## config.mk

```make
export PLATFORM = asap7
export DESIGN_NAME = mem_lsu_flat
export DESIGN_NICKNAME = d
export VERILOG_FILES = /design/src/rtl/mem_lsu_pkg.sv /design/src/rtl/mem_lsu_if.sv /design/src/rtl/mem_lsu_align.sv /design/src/rtl/mem_lsu.sv /design/src/flat_wrapper.sv
export SDC_FILE = /design/constraint.sdc
export NUM_CORES = 1
export LEC_CHECK = 0
export BUFFER_PORTS_ARGS = -buffer_cell BUFx3_ASAP7_75t_R
export CAP_MARGIN = 15
export CELL_PAD_IN_SITES_DETAIL_PLACEMENT = 1
export CELL_PAD_IN_SITES_GLOBAL_PLACEMENT = 1
export CORE_MARGIN = 1
export CORE_UTILIZATION = 43
export CORNER = BC
export DETAILED_ROUTE_END_ITERATION = 10
export GPL_ROUTABILITY_DRIVEN = 1
export PLACE_DENSITY_LB_ADDON = 0.1
export SLEW_MARGIN = 10
export SYNTH_ARGS = -nofsm -noshare
export SYNTH_HDL_FRONTEND = slang
export SYNTH_HIERARCHICAL = 1
export SYNTH_MINIMUM_KEEP_SIZE = 0
export SYNTH_SLANG_ARGS = --single-unit
export TNS_END_PERCENT = 100
```

## constraint.sdc

```tcl
# times in ps, capacitances in fF
create_clock -name i_clk -period 395 [get_ports i_clk]
set_input_delay 59.25 -clock i_clk [delete_from_list [all_inputs] [get_ports i_clk]]
set_output_delay 59.25 -clock i_clk [all_outputs]
set_load 5 [all_outputs]
```

## src/rtl/mem_lsu_pkg.sv

```systemverilog
// Shared types for the MEM-stage load/store unit: FSM states, access size codes,
// the decoded memory control word and the alignment-fault helper.
package mem_lsu_pkg;

    typedef enum logic [1:0] {
        IDLE = 2'd0,
        REQ  = 2'd1,
        WAIT = 2'd2,
        DONE = 2'd3
    } lsu_state_t;

    localparam logic [1:0] SZ_B = 2'b00;
    localparam logic [1:0] SZ_H = 2'b01;
    localparam logic [1:0] SZ_W = 2'b10;

    typedef struct packed {
        logic       memRead;
        logic       memWrite;
        logic [1:0] size;
        logic       sign;
    } mem_ctrl_t;

    // Size code 11 is never a legal access, whatever the address.
    function automatic logic isFault(input logic [1:0] addrLow, input logic [1:0] size);
        case (size)
            SZ_B:    isFault = 1'b0;
            SZ_H:    isFault = addrLow[0];
            SZ_W:    isFault = (addrLow != 2'b00);
            default: isFault = 1'b1;
        endcase
    endfunction

endpackage

```

## src/rtl/mem_lsu_if.sv

```systemverilog
// Word-wide request/grant/response bus between the LSU (master) and the
// data memory or peripheral fabric (slave).
interface mem_lsu_if;

    logic        busReq;
    logic        busWe;
    logic [31:0] busAddr;
    logic [31:0] busWdata;
    logic [3:0]  busBe;
    logic        busGnt;
    logic        busRvalid;
    logic [31:0] busRdata;

    modport master (
        output busReq, busWe, busAddr, busWdata, busBe,
        input  busGnt, busRvalid, busRdata
    );

    modport slave (
        input  busReq, busWe, busAddr, busWdata, busBe,
        output busGnt, busRvalid, busRdata
    );

endinterface

```

## src/rtl/mem_lsu_align.sv

```systemverilog
// Combinational lane logic: byte enables and lane-replicated store data on the
// way out, lane extraction plus sign/zero extension of load data on the way back.
module mem_lsu_align
    import mem_lsu_pkg::*;
(
    input  logic [1:0]  i_addrLow,
    input  logic [1:0]  i_size,
    input  logic [31:0] i_writeData,
    output logic [3:0]  o_be,
    output logic [31:0] o_wdata,
    input  logic [1:0]  i_rdAddrLow,
    input  logic [1:0]  i_rdSize,
    input  logic        i_rdSign,
    input  logic [31:0] i_rdata,
    output logic [31:0] o_loadData
);

    logic [7:0]  w_byte;
    logic [15:0] w_half;

    always_comb begin
        o_be    = 4'b0000;
        o_wdata = i_writeData;
        case (i_size)
            SZ_B: begin
                o_be    = 4'b0001 << i_addrLow;
                o_wdata = {4{i_writeData[7:0]}};
            end
            SZ_H: begin
                o_be    = 4'b0011 << {i_addrLow[1], 1'b0};
                o_wdata = {2{i_writeData[15:0]}};
            end
            SZ_W: begin
                o_be    = 4'b1111;
                o_wdata = i_writeData;
            end
            default: ;
        endcase
    end

    // sign = 0 means sign-extend, so the lane MSB is masked only for zero-extension.
    always_comb begin
        w_byte     = i_rdata[{i_rdAddrLow, 3'b000} +: 8];
        w_half     = i_rdAddrLow[1] ? i_rdata[31:16] : i_rdata[15:0];
        o_loadData = i_rdata;
        case (i_rdSize)
            SZ_B:    o_loadData = {{24{w_byte[7] & ~i_rdSign}}, w_byte};
            SZ_H:    o_loadData = {{16{w_half[15] & ~i_rdSign}}, w_half};
            default: ;
        endcase
    end

endmodule

```

## src/rtl/mem_lsu.sv

```systemverilog
// MEM-stage load/store initiator: alignment check, bus request/grant/response
// sequencing and pipeline stall. Define LSU_TIMEOUT_EN to enable the bus timeout.
module mem_lsu
    import mem_lsu_pkg::*;
#(
    parameter int TIMEOUT_CYCLES = 256
) (
    input  logic        i_clk,
    input  logic        i_reset,
    input  logic        i_valid,
    input  logic [31:0] i_addr,
    input  logic [31:0] i_writeData,
    input  mem_ctrl_t   i_ctrlMEM,
    output logic        o_stall,
    output logic [31:0] o_readData,
    output logic        o_rdValid,
    output logic        o_misaligned,
    output logic        o_busErr,
    mem_lsu_if.master   bus
);

    lsu_state_t  r_state;
    logic        r_busReq;
    logic        r_busWe;
    logic [31:0] r_busAddr;
    logic [31:0] r_busWdata;
    logic [3:0]  r_busBe;
    logic        r_isRead;
    logic [1:0]  r_size;
    logic        r_sign;
    logic [1:0]  r_addrLow;
    logic [31:0] r_readData;
    logic        r_rdValid;

    logic        w_access;
    logic        w_fault;
    logic        w_legal;
    logic [3:0]  w_be;
    logic [31:0] w_wdata;
    logic [31:0] w_loadData;

    assign w_access = i_valid & (i_ctrlMEM.memRead | i_ctrlMEM.memWrite);
    assign w_fault  = isFault(i_addr[1:0], i_ctrlMEM.size);
    assign w_legal  = w_access & ~w_fault;

    assign o_stall      = (r_state == REQ) || (r_state == WAIT) || ((r_state == IDLE) && w_legal);
    assign o_misaligned = (r_state == IDLE) && w_access && w_fault;

    mem_lsu_align u_align (
        .i_addrLow   (i_addr[1:0]),
        .i_size      (i_ctrlMEM.size),
        .i_writeData (i_writeData),
        .o_be        (w_be),
        .o_wdata     (w_wdata),
        .i_rdAddrLow (r_addrLow),
        .i_rdSize    (r_size),
        .i_rdSign    (r_sign),
        .i_rdata     (bus.busRdata),
        .o_loadData  (w_loadData)
    );

`ifdef LSU_TIMEOUT_EN
    localparam int CNT_W = $clog2(TIMEOUT_CYCLES + 1);
    logic [CNT_W-1:0] r_count;
    logic             r_busErr;
    logic             w_timeout;

    // Counter is zero outside REQ/WAIT, so it starts from zero on every new request.
    always_ff @(posedge i_clk) begin
        if (i_reset || !((r_state == REQ) || (r_state == WAIT)))
            r_count <= '0;
        else
            r_count <= r_count + 1'b1;
    end

    assign w_timeout = ((r_state == REQ) || (r_state == WAIT)) &&
                       (r_count == CNT_W'(TIMEOUT_CYCLES - 1));
    assign o_busErr  = r_busErr;
`else
    assign o_busErr = 1'b0;
`endif

    always_ff @(posedge i_clk) begin
        if (i_reset) begin
            r_state    <= IDLE;
            r_busReq   <= 1'b0;
            r_busWe    <= 1'b0;
            r_busAddr  <= '0;
            r_busWdata <= '0;
            r_busBe    <= 4'b0000;
            r_isRead   <= 1'b0;
            r_size     <= SZ_B;
            r_sign     <= 1'b0;
            r_addrLow  <= 2'b00;
            r_readData <= '0;
            r_rdValid  <= 1'b0;
`ifdef LSU_TIMEOUT_EN
            r_busErr   <= 1'b0;
`endif
        end else begin
            r_rdValid <= 1'b0;
`ifdef LSU_TIMEOUT_EN
            r_busErr  <= 1'b0;
            // A grant or response arriving on the last allowed cycle still completes normally.
            if (w_timeout && !(((r_state == REQ) && bus.busGnt) ||
                               ((r_state == WAIT) && bus.busRvalid))) begin
                r_state    <= DONE;
                r_busReq   <= 1'b0;
                r_busErr   <= 1'b1;
                r_readData <= '0;
            end else
`endif
            case (r_state)
                IDLE: begin
                    if (w_legal) begin
                        r_state    <= REQ;
                        r_busReq   <= 1'b1;
                        r_busWe    <= i_ctrlMEM.memWrite;
                        r_busAddr  <= {i_addr[31:2], 2'b00};
                        r_busWdata <= w_wdata;
                        r_busBe    <= w_be;
                        r_isRead   <= ~i_ctrlMEM.memWrite;
                        r_size     <= i_ctrlMEM.size;
                        r_sign     <= i_ctrlMEM.sign;
                        r_addrLow  <= i_addr[1:0];
                    end
                end
                REQ: begin
                    if (bus.busGnt) begin
                        r_busReq <= 1'b0;
                        r_state  <= r_isRead ? WAIT : DONE;
                    end
                end
                WAIT: begin
                    if (bus.busRvalid) begin
                        r_readData <= w_loadData;
                        r_rdValid  <= 1'b1;
                        r_state    <= DONE;
                    end
                end
                DONE: r_state <= IDLE;
                default: r_state <= IDLE;
            endcase
        end
    end

    assign bus.busReq   = r_busReq;
    assign bus.busWe    = r_busWe;
    assign bus.busAddr  = r_busAddr;
    assign bus.busWdata = r_busWdata;
    assign bus.busBe    = r_busBe;
    assign o_readData   = r_readData;
    assign o_rdValid    = r_rdValid;

endmodule

```

## src/flat_wrapper.sv

```systemverilog
// flat-port wrapper written by rule: the top's interface ports become plain ports
module mem_lsu_flat import mem_lsu_pkg::*;
#(
    parameter int TIMEOUT_CYCLES = 256
)
  (i_clk, i_reset, i_valid, i_addr, i_writeData, i_ctrlMEM, o_stall, o_readData, o_rdValid, o_misaligned, o_busErr, bus_busReq, bus_busWe, bus_busAddr, bus_busWdata, bus_busBe, bus_busGnt, bus_busRvalid, bus_busRdata);
  mem_lsu_if bus_i ();
  input  logic i_clk;
  input  logic i_reset;
  input  logic i_valid;
  input  logic [31:0] i_addr;
  input  logic [31:0] i_writeData;
  input  mem_ctrl_t i_ctrlMEM;
  output logic o_stall;
  output logic [31:0] o_readData;
  output logic o_rdValid;
  output logic o_misaligned;
  output logic o_busErr;
  output wire logic [$bits(bus_i.busReq)-1:0] bus_busReq;
  output wire logic [$bits(bus_i.busWe)-1:0] bus_busWe;
  output wire logic [$bits(bus_i.busAddr)-1:0] bus_busAddr;
  output wire logic [$bits(bus_i.busWdata)-1:0] bus_busWdata;
  output wire logic [$bits(bus_i.busBe)-1:0] bus_busBe;
  input wire logic [$bits(bus_i.busGnt)-1:0] bus_busGnt;
  input wire logic [$bits(bus_i.busRvalid)-1:0] bus_busRvalid;
  input wire logic [$bits(bus_i.busRdata)-1:0] bus_busRdata;
  assign bus_busReq = bus_i.busReq;
  assign bus_busWe = bus_i.busWe;
  assign bus_busAddr = bus_i.busAddr;
  assign bus_busWdata = bus_i.busWdata;
  assign bus_busBe = bus_i.busBe;
  assign bus_i.busGnt = bus_busGnt;
  assign bus_i.busRvalid = bus_busRvalid;
  assign bus_i.busRdata = bus_busRdata;
  mem_lsu #(.TIMEOUT_CYCLES(TIMEOUT_CYCLES)) u_core (.i_clk(i_clk), .i_reset(i_reset), .i_valid(i_valid), .i_addr(i_addr), .i_writeData(i_writeData), .i_ctrlMEM(i_ctrlMEM), .o_stall(o_stall), .o_readData(o_readData), .o_rdValid(o_rdValid), .o_misaligned(o_misaligned), .o_busErr(o_busErr), .bus(bus_i));
endmodule
```

# [Yosys cells after proc, flatten, opt, wreduce, memory -nomap -nowiden]
# Index checks and enable logic that the tools add are counted.
[classes] n_eq_ne=9 shift=3 n_reduce_logical=15 n_mux=14 bitwise_logic=9
[op_table] operator="$pmux W32 S2" count=2
[op_table] operator="$shiftx A32 B6 Y8" count=1
[op_table] operator="$mux W16" count=1
[op_table] operator="$pmux W4 S3" count=1
[op_table] operator="$pmux W2 S4" count=1
[op_table] operator="$eq A2 B1 Y1 const B" count=3
[op_table] operator="$eq A2 B2 Y1 const B" count=3
[op_table] operator="$logic_not A2 Y1" count=3
[op_table] operator="$mux W2" count=3
[op_table] operator="$reduce_and A3 Y1" count=2
[op_table] operator="$and A1 B1 Y1" count=4
[op_table] operator="$mux W1" count=4
[op_table] operator="$ne A2 B2 Y1 const B" count=2
[op_table] operator="$not A1 Y1" count=4
[op_table] operator="$reduce_and A2 Y1" count=2
[op_table] operator="$reduce_bool A2 Y1" count=2
[op_table] operator="$shl A1 B2 Y4 const A" count=1
[op_table] operator="$shl A2 B2 Y4 const A" count=1
[op_table] operator="$logic_and A1 B1 Y1" count=3
[op_table] operator="$pmux W1 S3" count=1
[op_table] operator="$logic_or A1 B1 Y1" count=2
[op_table] operator="$ne A2 B1 Y1 const B" count=1
[op_table] operator="$pmux W1 S2" count=1
[op_table] operator="$reduce_or A2 Y1" count=1
[op_table] operator="$or A1 B1 Y1" count=1
[word_totals] wordCells=62 register_bits=109 output_inout_bits=106 inputBits=106

# [Longest topological paths before layout]
[logic_depth] ltp_word=6 depth_mapped=8 mapped_depth_nobuf=6

# [By module]
# Netlist, hierarchy kept.
[by_module_without_submodules] mod="mem_lsu" n_inst=1 area_per_inst_um2=65.027 cells_per_inst=492
[by_module_without_submodules] mod="mem_lsu_align" n_inst=1 area_per_inst_um2=19.289 cells_per_inst=208

# [Worst setup path before layout]
# Ideal clock, no wire load.
[synth_timing] kind="in2reg" start="in bus_busRdata[31]" end="reg u_core.r_readData[13] (netlist: u_core/o_readData[13])" slack_ps=201.4 arrival_time_ps=183.5 cell_stages=6 path_cell_list="AND2x2 -> AO21x1 -> AO22x2 -> BUFx6f -> AO222x2 -> OA211x2"
[synth_via] elab_chain_cells=3
[synth_lines] element="start: declaration" line="flat_wrapper.sv:26" source="input wire logic [$bits(bus_i.busRdata)-1:0] bus_busRdata;"
[synth_lines] element="$shiftx A32 B6 Y8" line="mem_lsu_align.sv:43" source="w_byte = i_rdata[{i_rdAddrLow, 3'b000} +: 8];"
[synth_lines] element="$and A1 B1 Y1" line="mem_lsu_align.sv:47" source="SZ_B: o_loadData = {{24{w_byte[7] & ~i_rdSign}}, w_byte};"
[synth_lines] element="$pmux W32 S2" line="mem_lsu_align.sv:46" source="case (i_rdSize)"
[synth_lines] element="named net u_core.w_loadData[13]" line="mem_lsu.sv:40" source="logic [31:0] w_loadData;"
[synth_lines] element="end signal: assignment" line="mem_lsu.sv:136" source="r_readData <= w_loadData;"
[synth_lines] element="end: declaration" line="mem_lsu.sv:32" source="logic [31:0] r_readData;"
# The timed path passes the listed nets, and every way through them passes these cells.
# A chain may end at the register's enable or synchronous reset.

# [Final worst setup path]
[layout_timing] start="reg u_core.r_addrLow[1]" end="reg u_core.r_readData[10] (netlist: u_core/o_readData[10])"
[layout_via] elab_chain_cells=3
[layout_lines] element="start: declaration" line="mem_lsu.sv:31" source="logic [1:0] r_addrLow;"
[layout_lines] element="start signal: assignment" line="mem_lsu.sv:125" source="r_addrLow <= i_addr[1:0];"
[layout_lines] element="$shiftx A32 B6 Y8" line="mem_lsu_align.sv:43"
[layout_lines] element="$and A1 B1 Y1" line="mem_lsu_align.sv:47"
[layout_lines] element="$pmux W32 S2 (*)" line="mem_lsu_align.sv:46"
[layout_lines] element="named net u_core.w_loadData[10]" line="mem_lsu.sv:40"
# Mark *: on every way through the listed nets, which the timed path passes. The rest lies on a longest branch.

==> run summary <==
=================================================================================
Outcome ............................................................ finished clean
Critical Setup Path Class ..........................................      reg2reg
Clk Latency, worst-skew pair .......................................        50 ps
Clock buffers created by TritonCTS .................................            9
Final critical-path share of the clock period ......................        69.2%
CP Max Fanout ......................................................           25
Total global-route track usage .....................................        9.58%
Starting Density ...................................................        44.0%
Clock tree from TritonCTS ..........................................        built
Total number of placement rows .....................................           51
CTS root buffer ....................................................        BUFx4
Clock slew seen by the registers of the worst setup and hold paths .        24 ps
Leakage power of the design ........................................      66.5 nW
Kind of launch point of the worst setup path .......................         flop
Final antenna-violating net count ..................................            0
Synth warn .........................................................           34
Largest cells by area after synthesis .............................. DFFHQNx1 38%, OA211x2 15%, NAND2x1 12%, INVx1 6.8%, AO21x1 6.2%
Diode count ........................................................            0
Layout area overhead ...............................................        21.4%
Final hold violation count .........................................            0
Floorplan die height ...............................................      16.0 um
Via count normalized by instance count .............................         6.77
Sum of negative setup slack ........................................         0 ps
DRC ................................................................            0
Top-Level Pins .....................................................          212
Via count of the routed design .....................................        6,581
Final setup margin .................................................       122 ps
Number of buffers on the longest clock path ........................            2
M3 routed wirelength ...............................................       943 um
Unrepaired setup endpoints after global routing ....................           no
Full die area ......................................................     256 um^2
Hold/Removal Path Class ............................................       in2reg
HPWL after detailed placement ......................................      1.56 mm
Required time of the critical path .................................       444 ps
Power per cell area ................................................ 11,500 nW/um^2
Max Fclk ...........................................................     3660 MHz
Dominant cell type by area after synthesis .........................     DFFHQNx1
Number of levels the H-tree was split into .........................            3
Maximum number of pins on one net before global-route repair .......           60
Routed wire length per instance ....................................      2.14 um
Die span in x ......................................................      16.0 um
Number of sinks driven by the clock tree ...........................          109
CP arrival .........................................................       322 ps
Routed M4 length ...................................................       169 um
Highest metal layer with signal wires ..............................           M5
Proportion of layout cells with a drive suffix above 1 .............        48.0%
Via count of the first global-routing pass .........................        6,538
Share of the synthesized area in the top cell type .................        37.7%
Post-cts hold buffer count .........................................            0
DRT Wirelength .....................................................      2.08 mm
Placed cell area ...................................................    99.9 um^2
Headroom to the max-slew limit .....................................        57.0%
Unique masters post-synth ..........................................           27
Area of the placeable core .........................................     192 um^2
Setup skew after layout ............................................      3.37 ps
Share of synthesized registers carrying an async set or reset ......           0%
Post-synthesis instance area .......................................    84.3 um^2
Cell area after layout .............................................     102 um^2
Time the final worst path needs with I/O delays and setup ..........       273 ps
Transition at the pin with the smallest max-transition slack .......       138 ps
Post-CTS Setup Inserts .............................................            0
Share of the yosys chip area belonging to registers ................        37.7%
PostCTS Resize Cnt .................................................            0
Number of storage elements in the synthesis netlist ................          109
Synthesized netlist cell count .....................................          700
Number of max-cap violations .......................................            0
Number of I/O port buffers .........................................          208
Post-layout net count ..............................................          972
Global-route wire length before repair .............................      3.24 mm
Ys flop type .......................................................     DFFHQNx1
Overall overflow remaining after global route ......................            0
Worst slack at placement ...........................................       121 ps
Post-route M2 wirelength ...........................................       834 um
Total count of max-transition violations in the final report .......            0
First-pass detailed-route iteration total ..........................            4
Per-instance average area after synthesis ..........................   0.120 um^2
Category of the worst setup path capture point .....................         flop
Setup violation total in the final timing report ...................            0
Maximum vdd ir drop ................................................      2.53 mV
DRC violation total after the first TritonRoute iteration ..........          160
Gpl congestion .....................................................        0.554
=================================================================================
-- routing by layer --
layer  up-vias  GRT usage [%]
M1        2638              -
M2        3440           21.5
M3         377           17.8
M4         126           3.28
M5           0           4.38
M6           0              0
M7           -              0
-- cell type report --
cell class | instances | area (um^2)
repair buffers | 215 | 19.1
clock buffers | 13 | 2.03
tie cells | 3 | 0.131
clock inverters | 2 | 0.423
flip-flops and latches | 109 | 31.8
multi-input cells | 395 | 40.1
inverters | 133 | 5.85
well taps | 102 | 2.97
fillers | 1406 | 89.5
-- sequential cells by signal, summed over array words and instances, names as in the netlist --
register and cells:
u_core/r_state 2, u_core/r_isRead 1, u_core/o_readData 32, u_core/bus.busWdata 32
u_core/bus.busBe 4, u_core/bus.busAddr 30, u_core/r_addrLow 2, u_core/bus.busReq 1
u_core/o_rdValid 1, u_core/bus.busWe 1, u_core/r_sign 1, u_core/r_size 2
-- critical path: stages (launching register included) --
cell	delay (ps)
DFFHQNx1	42
INVx1	41
INVx1	52
AO21x1	30
AO22x2	43
AO222x2	39
OA211x2	22
-- report_power, final --
part	switching, mW	internal (mW)	total, mW
registers	0.0270	0.470	0.497
logic	0.195	0.196	0.391
clock network	0.148	0.139	0.287
-- logic make-up (layout without fill, tap and decap cells) --
group	Yosys count	in the layout	synth area share, %
other cells	1	3	0.0519
simple gates	162	162	16.9
buf+inv	195	363	14.7
compound gates	233	233	30.7
flops	109	109	37.7
-- Yosys cell counts, types with 4 or more instances --
cell and instances:
AO22x1 6, AOI22x1 5, AO222x2 9, BUFx3 8, INVx1 132, BUFx12f 7
AO32x1 5, NAND2x1 118, OA21x2 37, OA211x2 105, BUFx6f 8, NOR2x1 4
AO21x1 60, AND2x2 32, BUFx2 38, DFFHQNx1 109
-- placed cells by master (no fill, tap or decap), drive strengths merged --
cell type / synthesis / layout
OR4: 1 / 1
OR3: 3 / 3
AO22: 7 / 7
BUF: 62 / 228
AND2: 32 / 32
AO222: 9 / 9
OA211: 105 / 105
AO211: 1 / 1
AO21: 60 / 60
AND5: 1 / 1
AO221: 2 / 2
CKINVDC: 0 / 1
TIELO: 1 / 3
NOR2: 4 / 4
DFFHQN: 109 / 109
OAI21: 2 / 2
AOI22: 5 / 5
AND3: 3 / 3
NAND2: 118 / 118
INV: 133 / 134
AO32: 5 / 5
OA21: 37 / 37
-- final timing paths --
path,to,cells past startpoint,from,slack [ps]
hold / removal,u_core/bus.busReq,2,i_reset,16
setup / recovery,u_core/o_readData[10],6,u_core/r_addrLow[1],122
setup reg to reg,u_core/o_readData[10],6,u_core/r_addrLow[1],122
hold reg to reg,u_core/bus.busReq,2,u_core/bus.busReq,49
-- through the flow --
stage	util [%]	hold WS, ps	power (mW)	instances
floorplan	-	47.2	0.818	702
global placement	52.1	50.1	0.901	957
detailed placement	52.1	48.8	0.904	957
CTS	53.4	14.7	1.18	972
global route	53.4	13.0	1.21	972
finish	53.4	15.9	1.18	972
(Power assumes the default switching activity.)
